$ cat config.mk
export PLATFORM = ihp-sg13g2
export DESIGN_NAME = debug_send_arbiter
export DESIGN_NICKNAME = d
export VERILOG_FILES = /design/src/rtl/debug_send_pkg.sv /design/src/rtl/rr_pick4.sv /design/src/rtl/debug_send_arbiter.sv
export SDC_FILE = /design/constraint.sdc
export NUM_CORES = 1
export LEC_CHECK = 0
export BUFFER_PORTS_ARGS = -buffer_cell sg13g2_buf_4
export CAP_MARGIN = 40
export CORE_MARGIN = 22
export CORE_UTILIZATION = 62
export DETAILED_ROUTE_END_ITERATION = 10
export GPL_ROUTABILITY_DRIVEN = 0
export GPL_TIMING_DRIVEN = 0
export PLACE_DENSITY = 0.87
export SKIP_CTS_REPAIR_TIMING = 1
export SYNTH_ARGS = -nofsm -noshare
export SYNTH_HDL_FRONTEND = slang
export SYNTH_SLANG_ARGS = --single-unit
$ cat constraint.sdc
create_clock -name clk -period 3 [get_ports clk]
set_input_delay 0.3 -clock clk [delete_from_list [all_inputs] [get_ports clk]]
set_output_delay 0.3 -clock clk [all_outputs]
set_load 0.01 [all_outputs]
$ cat src/rtl/debug_send_pkg.sv
// ============================================================================
// Module      : debug_send_pkg
// Description : Shared types and constants for the debug send arbiter.
// Revision    : 1.0 - initial release
// ============================================================================
`default_nettype none

package debug_send_pkg;

    localparam int NREQ  = 4;
    localparam int ID_W  = 2;
    // The source tag occupies the top TAG_W bits of the outgoing word.
    localparam int TAG_W = ID_W;

    typedef enum logic [1:0] {
        IDLE      = 2'd0,
        ISSUE     = 2'd1,
        WAIT_ACK  = 2'd2,
        WAIT_DONE = 2'd3
    } state_e;

endpackage

`default_nettype wire

$ cat src/rtl/rr_pick4.sv
// ============================================================================
// Module      : rr_pick4
// Description : Combinational round-robin picker; the first pending index
//               after 'last' wins, so 'last' itself has the lowest priority.
// Revision    : 1.0 - initial release
// ============================================================================
`default_nettype none

module rr_pick4
    import debug_send_pkg::*;
(
    input  logic [NREQ-1:0] pending,
    input  logic [ID_W-1:0] last,
    output logic            any,
    output logic [ID_W-1:0] idx
);

    logic [ID_W-1:0] w_cand;

    // Scan from the far end back toward last+1 so the nearest hit is kept.
    always_comb begin
        any    = |pending;
        idx    = last + ID_W'(1);
        w_cand = last;
        for (int k = NREQ; k >= 1; k--) begin
            w_cand = last + ID_W'(k);
            if (pending[w_cand]) begin
                idx = w_cand;
            end
        end
    end

endmodule

`default_nettype wire

$ cat src/rtl/debug_send_arbiter.sv
// ============================================================================
// Module      : debug_send_arbiter
// Description : Round-robin share of one serial debug sender among four
//               requesters, each with a one-deep holding register.
// Revision    : 1.0 - initial release
// ============================================================================
`default_nettype none

module debug_send_arbiter
    import debug_send_pkg::*;
#(
    parameter int DW          = 40,
    parameter bit TAG_EN      = 1'b1,
    parameter int ACK_TIMEOUT = 255
) (
    input  logic                 clk,
    input  logic                 rst_n,
    input  logic [NREQ-1:0]      req_valid,
    input  logic [NREQ*DW-1:0]   req_data,
    output logic [NREQ-1:0]      req_ready,
    output logic [NREQ-1:0]      drop_sticky,
    input  logic                 drop_clr,
    output logic                 snd_valid,
    output logic [DW-1:0]        snd_data,
    input  logic                 snd_busy,
    output logic [ID_W-1:0]      grant_id,
    output logic                 busy,
    output logic                 timeout_pulse
);

    localparam logic [7:0] c_ack_last = 8'(ACK_TIMEOUT - 1);

    state_e          state_q, state_d;
    logic [NREQ-1:0] pending_q, pending_d;
    logic [NREQ-1:0] drop_q, drop_d;
    logic [DW-1:0]   hold_q [NREQ];
    logic [DW-1:0]   snd_data_q, snd_data_d;
    logic [ID_W-1:0] grant_q, grant_d;
    logic [ID_W-1:0] last_q, last_d;
    logic [7:0]      cnt_q, cnt_d;

    logic            w_any;
    logic [ID_W-1:0] w_idx;
    logic [DW-1:0]   w_word;
    logic            w_accept;
    logic [NREQ-1:0] w_capture;
    logic [NREQ-1:0] w_clear;

    rr_pick4 u_pick (
        .pending (pending_q),
        .last    (last_q),
        .any     (w_any),
        .idx     (w_idx)
    );

    // Capture decisions use the pre-edge pending, so a word arriving in the
    // acceptance cycle sees pending still set and is dropped.
    assign w_capture = req_valid & ~pending_q;
    assign w_clear   = w_accept ? (NREQ'(1) << grant_q) : '0;
    assign pending_d = (pending_q | w_capture) & ~w_clear;
    assign drop_d    = (drop_clr ? '0 : drop_q) | (req_valid & pending_q);

    for (genvar i = 0; i < NREQ; i++) begin : g_hold
        always_ff @(posedge clk or negedge rst_n) begin
            if (!rst_n) begin
                hold_q[i] <= '0;
            end else if (w_capture[i]) begin
                hold_q[i] <= req_data[i*DW +: DW];
            end
        end
    end

    always_comb begin
        w_word = hold_q[w_idx];
        if (TAG_EN) begin
            w_word[DW-1 -: TAG_W] = w_idx;
        end
    end

    always_comb begin
        state_d       = state_q;
        snd_data_d    = snd_data_q;
        grant_d       = grant_q;
        last_d        = last_q;
        cnt_d         = cnt_q;
        w_accept      = 1'b0;
        timeout_pulse = 1'b0;
        case (state_q)
            IDLE: begin
                if (w_any && !snd_busy) begin
                    snd_data_d = w_word;
                    grant_d    = w_idx;
                    state_d    = ISSUE;
                end
            end
            ISSUE: begin
                cnt_d   = '0;
                state_d = WAIT_ACK;
            end
            WAIT_ACK: begin
                if (snd_busy) begin
                    w_accept = 1'b1;
                    last_d   = grant_q;
                    state_d  = WAIT_DONE;
                end else if (cnt_q == c_ack_last) begin
                    // Word stays pending and competes again after the others.
                    timeout_pulse = 1'b1;
                    last_d        = grant_q;
                    state_d       = IDLE;
                end else begin
                    cnt_d = cnt_q + 8'd1;
                end
            end
            WAIT_DONE: begin
                if (!snd_busy) begin
                    state_d = IDLE;
                end
            end
            default: state_d = IDLE;
        endcase
    end

    always_ff @(posedge clk or negedge rst_n) begin
        if (!rst_n) begin
            state_q    <= IDLE;
            pending_q  <= '0;
            drop_q     <= '0;
            snd_data_q <= '0;
            grant_q    <= '0;
            last_q     <= ID_W'(NREQ - 1);
            cnt_q      <= '0;
        end else begin
            state_q    <= state_d;
            pending_q  <= pending_d;
            drop_q     <= drop_d;
            snd_data_q <= snd_data_d;
            grant_q    <= grant_d;
            last_q     <= last_d;
            cnt_q      <= cnt_d;
        end
    end

    assign req_ready   = ~pending_q;
    assign drop_sticky = drop_q;
    assign snd_valid   = (state_q == ISSUE);
    assign snd_data    = snd_data_q;
    assign grant_id    = grant_q;
    assign busy        = (state_q != IDLE);

endmodule

`default_nettype wire

# [After elaboration in Yosys (flattened, before gate mapping)]
# Index checks and enable logic that the tools add are counted.
[totals] reg_bits=222 in_bits=168 output_inout_bits=53
[classes] add_sub_neg=4 n_lt_le_gt_ge=5 n_eq_ne=9 shift=1 muxes=32 n_bitwise=8 n_reduce_logical=11
[ops] cell="$bmux 40 s2" n=1
[ops] cell="$mux 38" n=2
[ops] cell="$mux 2" n=10
[ops] cell="$mux 8" n=2
[ops] cell="$pmux 8 s2" n=1
[ops] cell="$and 4x4->4" n=3
[ops] cell="$lt 2x3->1 const B" n=4
[ops] cell="$mux 1" n=9
[ops] cell="$add 8x1->8 const B" n=1
[ops] cell="$bmux 1 s2" n=4
[ops] cell="$eq 8x8->1 const B" n=1
[ops] cell="$mux 4" n=2
[ops] cell="$ne 2x2->1 const B" n=4
[ops] cell="$not 4->4" n=2
[ops] cell="$or 4x4->4" n=2
[ops] cell="$pmux 2 s4" n=1
[ops] cell="$reduce_and 3->1" n=2
[ops] cell="$reduce_bool 2->1" n=3
[ops] cell="$add 2x2->2 const B" n=2
[ops] cell="$eq 2x2->1 const B" n=2
[ops] cell="$reduce_and 2->1" n=2
[ops] cell="$reduce_or 4->1" n=1
[ops] cell="$shl 1x2->4 const A" n=1
[ops] cell="$ge 3x3->1 const B" n=1
[ops] cell="other kinds (7)" n=7

# [Longest topological paths before layout]
# Gate-level depths: netlist of run 1.
[depth] depth_word=10 mapped_depth=10 mapped_depth_nobuf=5

# [Modules after synthesis]
# A second synthesis of run 1 with hierarchy kept.
[unflattened] hier_cells=597 area_unflattened_um2=16690.3
[modules_own_cells] mod="debug_send_arbiter" n_inst=1 cells_per_inst=579 area_per_inst_um2=16516.2
[modules_own_cells] mod="rr_pick4" n_inst=1 cells_per_inst=18 area_per_inst_um2=174.1

# [Worst setup path before layout of run 1]
# OpenSTA, ideal clock, no wires.
[synth_timing] kind="in2reg" start="input snd_busy" end="register snd_data_q[31] (netlist: snd_data[31])" setup_ns=0.119 arrival_ns=1.046 required_ns=2.881 slack_ns=1.835 path_stages=10 path_buffers=5 path_cell_list="buf_2 > inv_1 > nand3_1 > buf_4 > a221oi_1 > buf_2 > buf_8 > buf_8 > o21ai_1 > nand3b_1"
[synth_between] elab_chain_len=3
[synth_rtl] element="start: declaration" line_no="debug_send_arbiter.sv:25" rtl="input logic snd_busy,"
[synth_rtl] element="$logic_not 1->1"
[synth_rtl] element="$logic_and 1x1->1" line_no="debug_send_arbiter.sv:90" rtl="if (w_any && !snd_busy) begin"
[synth_rtl] element="$reduce_and 2->1 (no line)"
[synth_rtl] element="end signal: assignment" line_no="debug_send_arbiter.sv:136" rtl="snd_data_q <= snd_data_d;"
[synth_rtl] element="end: declaration" line_no="debug_send_arbiter.sv:37" rtl="logic [DW-1:0] snd_data_q, snd_data_d;"
# Every way passes these cells.
# A chain may end at the register's enable or synchronous reset.

# [Worst setup path in the final report of run 1]
[layout_timing] start="register pending_q[3]" end="register snd_data_q[28] (netlist: snd_data[28])"
[layout_between] elab_chain_len=10 elab_cells_between_ends=19 classes_between="mux (15); bitwise (1); reduce/logical (3)"
[layout_rtl] element="start: declaration" line_no="debug_send_arbiter.sv:34" rtl="logic [NREQ-1:0] pending_q, pending_d;"
[layout_rtl] element="start signal: assignment" line_no="debug_send_arbiter.sv:134" rtl="pending_q <= pending_d;"
[layout_rtl] element="$bmux 1 s2" line_no="rr_pick4.sv:27" rtl="if (pending[w_cand]) begin"
[layout_rtl] element="$mux 1 (implied by the code)" line_no="rr_pick4.sv:27"
[layout_rtl] element="$mux 2 (4 in a row)" line_no="rr_pick4.sv:27"
[layout_rtl] element="$not 2->3 (implied by the code)" line_no="debug_send_arbiter.sv:74" rtl="w_word = hold_q[w_idx];"
[layout_rtl] element="$bmux 40 s2" line_no="debug_send_arbiter.sv:74"
[layout_rtl] element="$mux 38 (implied by the code) (2 in a row)" line_no="debug_send_arbiter.sv:74"
# Several ways; a longest one is shown, not always the timed one. The select of a mux whose other input is x is not followed.

==> results of run 1 <==
[flip-flops by register name, indices dropped and copies added, names as in the netlist]
name and cells:
hold_q 152, last_q 2, drop_sticky 4, snd_data 40
cnt_q 8, state_q 2, pending_q 4
[cell families after synthesis]
family                 synth area share
AO/OA/AOI/OAI                     0.137
XOR/XNOR                        0.00270
buffers and inverters            0.0950
flip-flops                        0.483
multiplexers                     0.0659
AND/OR/NAND/NOR                   0.216
[how the worst min path moves through the flow]
stage / start / end / slack, ns / depth (start not counted)
floorplan: hold_q[65]$_DFFE_PN0P_ / hold_q[65]$_DFFE_PN0P_ / 0.30 / 1
global placement: hold_q[50]$_DFFE_PN0P_ / hold_q[50]$_DFFE_PN0P_ / 0.31 / 1
detailed placement: hold_q[63]$_DFFE_PN0P_ / hold_q[63]$_DFFE_PN0P_ / 0.31 / 1
CTS: req_data[15] / hold_q[135]$_DFFE_PN0P_ / 0.14 / 3
global route: req_data[54] / hold_q[94]$_DFFE_PN0P_ / 0.13 / 3
finish: req_data[15] / hold_q[135]$_DFFE_PN0P_ / 0.15 / 3
[synthesized netlist by cell type]
master,instances
a21o_1,2
a21oi_1,3
a21oi_2,2
a221oi_1,115
a22oi_1,11
and2_1,38
and3_1,77
buf_1,56
buf_2,34
buf_4,25
buf_8,18
dfrbpq_1,212
inv_1,97
inv_4,1
mux2_1,78
nand2_1,131
nand2b_1,2
nand2b_2,1
nand3_1,44
nand3b_1,40
nand4_1,2
nor2_1,14
nor2_2,1
nor2b_1,2
nor3_1,78
nor4_1,1
o21ai_1,119
or2_1,3
or3_1,40
or4_1,1
xnor2_1,1
xor2_1,3
[power groups by stage]
stage,clock (mW),sequential [mW],combinational [mW]
floorplan,0,6.00,3.15
global placement,0,6.08,4.49
finish,2.30,6.11,5.07
CTS,2.28,6.10,4.99
detailed placement,0,6.11,4.93
global route,2.38,6.20,5.48
[area by class of cell]
cell class,count,area [um^2]
timing repair buffer,363,4170
buffer,133,1500
clock buffer,33,1390
sequential,212,10400
clock inverter,1,10.9
multi-input combinational,809,9060
fill,1348,7360
inverter,98,539
[routing by layer]
layer,global-route usage,vias to the layer above
Metal5,0,-
Metal4,0.00624,11
Metal3,0.223,615
Metal1,-,5448
Metal2,0.352,5325
[cells in the final DEF, fill, tap and decap left out]
cell type / n
nor2b_1: 2
dfrbpq_1: 212
a22oi_1: 11
nor2_2: 1
nor4_1: 1
a21o_1: 2
xnor2_1: 1
nor3_1: 78
buf_16: 28
and2_1: 38
or4_1: 1
nand3b_1: 40
buf_1: 208
and3_1: 77
a221oi_1: 115
nand4_1: 2
mux2_1: 78
a21oi_1: 3
buf_4: 236
nand2b_2: 1
nand2_1: 131
nand2b_1: 2
inv_4: 2
a21oi_2: 2
nand3_1: 44
or2_1: 3
buf_8: 23
nor2_1: 14
o21ai_1: 119
xor2_1: 3
inv_1: 97
buf_2: 34
or3_1: 40
[critical path: cells and delay by family, from the launching register on]
kind | cells | cell delay (ns)
buffers and inverters | 7 | 1.05
AO/OA/AOI/OAI | 3 | 0.43
flip-flops | 1 | 0.18
AND/OR/NAND/NOR | 2 | 0.26
[metrics by stage]
step,util,setup WS [ns]
floorplan,-,1.83
global placement,0.713,1.07
detailed placement,0.746,0.896
CTS,0.786,0.986
global route,0.786,0.834
finish,0.786,0.951
==> key figures, run 1 <==
Yosys
  • Post-synth top area cell: dfrbpq_1
  • Post-synth top area share: 0.483
  • Synth Instances: 1252
  • Mapped Area: 21500 um^2
  • Synth Warn #: 1
  • Mapped Nets: 1420
  • Post-synthesis sequential area ratio: 0.483
  • Synth Register Bits: 212
  • Yosys cell types: 32
  • Synth area leaders: dfrbpq_1 48%, a221oi_1 7.8%, mux2_1 6.6%, o21ai_1 5.0%, and3_1 4.6%
  • Post-Syn Area per Cell: 17.2 um^2

Pwr
  • Part of the power in the clock network: 0.170
  • Tot Pwr: 13.5 mW
  • Flop pwr share: 0.453
  • Comb pwr share: 0.376
  • Switching pwr: 4.03 mW
  • VDD IR-drop max: 0.00684 V
  • Switching Share: 0.299
  • Pleak: 690 nW
  • Pwr dens: 498 nW/um^2
  • Power Internal: 9.44 mW

Drt
  • Drt initial violations: 893
  • # DRC: 0
  • Top Layer Used: Metal5
  • Metal2 WL: 27400 um
  • Vias/cell: around 7
  • Routed wire length: 57200 um
  • DRT Pass-1 Iters: 5
  • DR WL Metal4: 4220 um
  • Routed wl Metal3: roughly 25000 um
  • Post-route antenna net violation count: 0
  • Routed via count: 11400
  • Routed wire per std cell: 34.7 um

Floorplan
  • Rows: 49
  • Starting Density: 0.624
  • Well Taps: 0
  • Die width: 230 um
  • I/O pins: 221
  • Die height: 230 um
  • Die ar.: 53000 um^2
  • Core footprint: 34400 um^2

Clock network
  • Clock slew at reported path FFs: 0.03 ns
  • Clk buf depth: 3
  • TritonCTS clock tree: done
  • Skew-Pair Late Insertion Delay: 0.31 ns
  • Clk sinks: 212
  • CTS HTree Levels: 2
  • CTS Root Cell: buf_8
  • CTS buffer count: 32

Placed design
  • Port Buf Inserts: roughly 210
  • Placed Instances: ~1600
  • Area after DPL: 25700 um^2
  • Hpwl dp: ~45000 um

Global route
  • Gr ovfl total: 0
  • Largest net degree at the start of global routing: 9
  • Vias in the first global route: 11400
  • First-pass GRT wire length: 85000 um
  • Initial antenna violation count: 0
  • All-layer global routing usage: 0.142

Cells and area
  • Non-filler cells in the finished layout: 1649
  • Design Area, Final: 27000 um^2
  • # diodes: 0
  • Share of cells above drive strength 1: 0.198
  • Layout area overhead: 25.9%
  • Nets: 1817

STA
  • Worst hold slack: 0.149 ns
  • RSZ-0062 raised after global routing: false
  • Worst-Margin Slew: 0.358 ns
  • Final min period: 2.05 ns
  • Final Hold Vio Count: 0
  • Clk_skew: approximately 0.014 ns
  • Final setup viols: 0
  • Final setup TNS: 0 ns
  • Fin crit share: 0.683
  • F_max: around 490 MHz
  • Slew HR: 0.857
  • Max-fanout violation count: 0
  • Final Slew Violations: 0

Setup path
  • Crit-path cells: buf_8 -> buf_1 -> or2_1 -> buf_4 -> a21oi_2 -> buf_8 -> buf_1 -> buf_4 -> buf_1 -> a221oi_1 -> a221oi_1 -> nand3b_1
  • Worst-path maximum fanout: 8
  • R2R depth: 12
  • Slowest cell delay on critical path: 0.25 ns
  • Worst R2R Setup Slack: 0.95 ns
  • Worst Setup EP: snd_data[28]$_DFFE_PN0P_
  • WP data arrival: roughly 2.2 ns
  • Crit path kind: reg -> reg
  • Crit start category: register
  • Crit path launch: pending_q[3]$_DFF_PN0_
  • Crit Reg-Reg Endpoint: snd_data[28]$_DFFE_PN0P_
  • Crit-path slowest cell: buf_1
  • Worst path required time: roughly 3.2 ns
  • Reg-to-Reg Start: pending_q[3]$_DFF_PN0_
  • Most frequent CP cell: buf_1
  • Critical Path Sink Type: register

Status
  • Outcome: finished, final reports clean

Hold path
  • Worst min path class: in -> reg

Run
  • Max_cap viols: 0
No activity file was read; power rests on OpenSTA's default activity.
==> inputs of run 2 (changes only) <==
ABC_AREA = 1   (was not set)
CORE_UTILIZATION = 55   (was 62)
PLACE_DENSITY = 0.8   (was 0.87)
clock period = 2.05 ns   (was 3 ns; I/O delays follow)
==> key figures, run 2 <==
Status
  • Outcome: finished, final reports clean

Floorplan
  • Starting Density: 0.557 (-0.0674)
  • I/O pins: 221 (unchanged)
  • Rows: 48 (-2.0%)
  • Core footprint: 33200 um^2 (-3.6%)
  • Die width: 227 um (-1.2%)
  • Die ar.: 51700 um^2 (-2.5%)
  • Die height: 227 um (-1.2%)
  • Well Taps: 0 (unchanged)

STA
  • Max-fanout violation count: 0 (unchanged)
  • Final Slew Violations: 0 (unchanged)
  • Setup ws final: 0.179 ns (-0.772 ns)
  • Worst-Margin Slew: 0.345 ns (-0.0126 ns)
  • Final Hold Vio Count: 0 (unchanged)
  • Final min period: 1.87 ns (-0.178 ns)
  • Final setup viols: 0 (unchanged)
  • RSZ-0062 raised after global routing: false
  • Slew HR: 0.862 (+0.00503)
  • Fin crit share: 0.913 (+0.230)
  • F_max: 534 MHz (+9.5%)
  • Clk_skew: 0.00862 ns (-0.00539 ns)

Yosys
  • Yosys cell types: 27 (-16%)
  • Ys flop type: dfrbpq_1
  • Post-synthesis sequential area ratio: 0.562 (+0.0785)
  • Synth Register Bits: 212 (unchanged)
  • Mapped Area: 18500 um^2 (-14%)
  • Post-synth top area cell: dfrbpq_1
  • Post-Syn Area per Cell: 16.8 um^2 (-2.4%)
  • Commonest cells post-synth: 212 x dfrbpq_1, 183 x nand2_1, 127 x nand3_1
  • Count leader, synth: dfrbpq_1
  • Post-synth top area share: 0.562 (+0.0785)
  • Synth Instances: 1103 (-12%)
  • Synth area leaders: dfrbpq_1 56%, nand2_1 7.2%, mux2_1 6.4%, nand3_1 6.2%, a21oi_1 5.4%
  • Synth Warn #: 1 (unchanged)
  • Mapped Nets: 1271 (-10%)

Cells and area
  • Most common cell after layout, fill and taps aside: buf_4
  • Nets: 1611 (-11%)
  • Most flop-heavy register: hold_q
  • # diodes: 0 (unchanged)
  • Commonest cells after routing, fill and taps aside: 218 x buf_4, 212 x dfrbpq_1, 183 x nand2_1, 127 x nand3_1, 122 x buf_1
  • Share of cells above drive strength 1: 0.215 (+0.0165)
  • Layout area overhead: 28.1%
  • Max reg flops: 152 (unchanged)

Drt
  • Metal2 WL: 23200 um (-16%)
  • Routed wire per std cell: 31.0 um (-11%)
  • Vias/cell: 5.86 (-15%)
  • DR WL Metal4: 1130 um (-73%)
  • Routed wire length: 44700 um (-22%)
  • Routed via count: 8451 (-26%)
  • Drt initial violations: 387 (-57%)
  • # DRC: 0 (unchanged)
  • Post-route antenna net violation count: 0 (unchanged)
  • Routed wl Metal3: 20400 um (-20%)
  • DRT Pass-1 Iters: 4 (-1)

Pwr
  • Pleak: 793 nW (+15%)
  • VDD IR-drop max: 0.0145 V (+110%)
  • Tot Pwr: 19.1 mW (+41%)
  • Pwr dens: 805 nW/um^2 (+62%)

Global route
  • Initial antenna violation count: 0 (unchanged)
  • Gr ovfl total: 0 (unchanged)
  • Vias in the first global route: 8738 (-23%)
  • First-pass GRT wire length: 66100 um (-22%)
  • All-layer global routing usage: 0.114 (-0.0276)
  • Largest net degree at the start of global routing: 9 (unchanged)

Setup path
  • Critical path's top delay family: simple AND/OR/NAND/NOR gates
  • Worst-path maximum fanout: 8 (unchanged)
  • Most frequent CP cell: nand2_1
  • Crit start category: register
  • Slowest cell delay on critical path: 0.18 ns (-0.07 ns)
  • Crit-path slowest cell: dfrbpq_1
  • Worst path bufs/invs: 7 (unchanged)
  • Crit-path cells: buf_8 -> inv_4 -> nand2_1 -> nand2_1 -> nor2_1 -> nor2_2 -> nand2_2 -> nand2_2 -> nand3_1 -> buf_4 -> buf_8 -> buf_2 -> buf_4 -> buf_1 -> nand3_1 -> nand3_1 -> nand2_1 -> nand2_1 -> nand2_1
  • Critical Path Sink Type: register
  • Crit path kind: reg -> reg
  • WP data arrival: 2.04 ns (-0.19 ns)
  • Worst path required time: 2.22 ns (-0.96 ns)

Clock network
  • CTS buffer count: 32 (unchanged)
  • Skew-Pair Late Insertion Delay: 0.30 ns (about the same)
  • TritonCTS clock tree: done
  • CTS HTree Levels: 2 (unchanged)
  • Clk sinks: 212 (unchanged)
  • Clk buf depth: 3 (unchanged)
  • CTS Root Cell: buf_8
  • Clock slew at reported path FFs: 0.03 ns (about the same)

Placed design
  • Post-place setup slack: -0.555 ns (-1.45 ns)
  • Port Buf Inserts: 211 (unchanged)
  • Hpwl dp: 36600 um (-19%)

Run
  • Max_cap viols: 0 (unchanged)

Hold path
  • Worst min path class: in -> reg
-- run 2: cell count changes after synthesis, moves of 22 or more --
cell	previous run	this run
nand3_1	44	127
nand2_1	131	183
a21oi_1	3	111
buf_1	56	34
nand3b_1	40	0
and3_1	77	0
a221oi_1	115	1
and2_1	38	0
o21ai_1	119	13
nand2b_1	2	55
or3_1	40	0
nor3_1	78	6
nor2_1	14	118
-- run 2: layer usage --
layer   vias up  share of wire  global-route usage
Metal3      199           0.46               0.185
Metal2     3864           0.52               0.280
Metal1     4388              -                   -
Metal5        -              0                   0
Metal4        0          0.025            0.000942
-- run 2: cell families after synthesis --
group / after synthesis / share of synthesized area
AO/OA/AOI/OAI: 136 / 0.0702
XOR/XNOR: 2 / 0.00157
buffers and inverters: 188 / 0.0853
flip-flops: 212 / 0.562
multiplexers: 65 / 0.0638
AND/OR/NAND/NOR: 500 / 0.217
-- run 2: tightest hold or removal path: cells and delay by family --
family	cells	cell delay [ns]
buf+inv	1	0.06
simple gates	1	0.05
compound gates	1	0.03
-- run 2: layout make-up --
cell class              instances  area, um^2
inverters                     120         668
fillers                      1500        9510
flip-flops and latches        212       10400
clock inverters                 1        10.9
clock buffers                  33        1390
repair buffers                306        3790
plain buffers                  68         909
multi-input cells             703        6520
-- run 2: stage by stage --
stage	cell area [um^2]	utilization	TNS (ns)	hold slack (ns)	instances
after floorplan	18500	-	0	0.269	1103
after global placement	21500	0.649	0	0.279	1314
after detailed placement	22200	0.670	-8.86	0.282	1408
after CTS	23600	0.712	-9.14	0.0592	1442
after global routing	23700	0.713	0	0.0523	1443
final	23700	0.713	0	0.0785	1443
-- run 2: final timing paths --
kind,slack (ns),depth (start not counted),start,endpoint
hold / removal,0.08,3,req_data[143],hold_q[23]$_DFFE_PN0P_
hold reg to reg,0.29,2,hold_q[11]$_DFFE_PN0P_,hold_q[11]$_DFFE_PN0P_
setup reg to reg,0.18,19,last_q[0]$_DFFE_PN1P_,snd_data[24]$_DFFE_PN0P_
min in group asynchronous,0.53,3,rst_n,pending_q[0]$_DFF_PN0_
max in group asynchronous,0.76,6,rst_n,hold_q[154]$_DFFE_PN0P_
setup / recovery,0.18,19,last_q[0]$_DFFE_PN1P_,snd_data[24]$_DFFE_PN0P_
-- run 2: where the power goes --
group / switching [mW] / internal (mW)
logic: 3.72 / 3.41
registers: 0.499 / 8.10
clock network: 1.18 / 2.16
total: 5.39 / 13.7
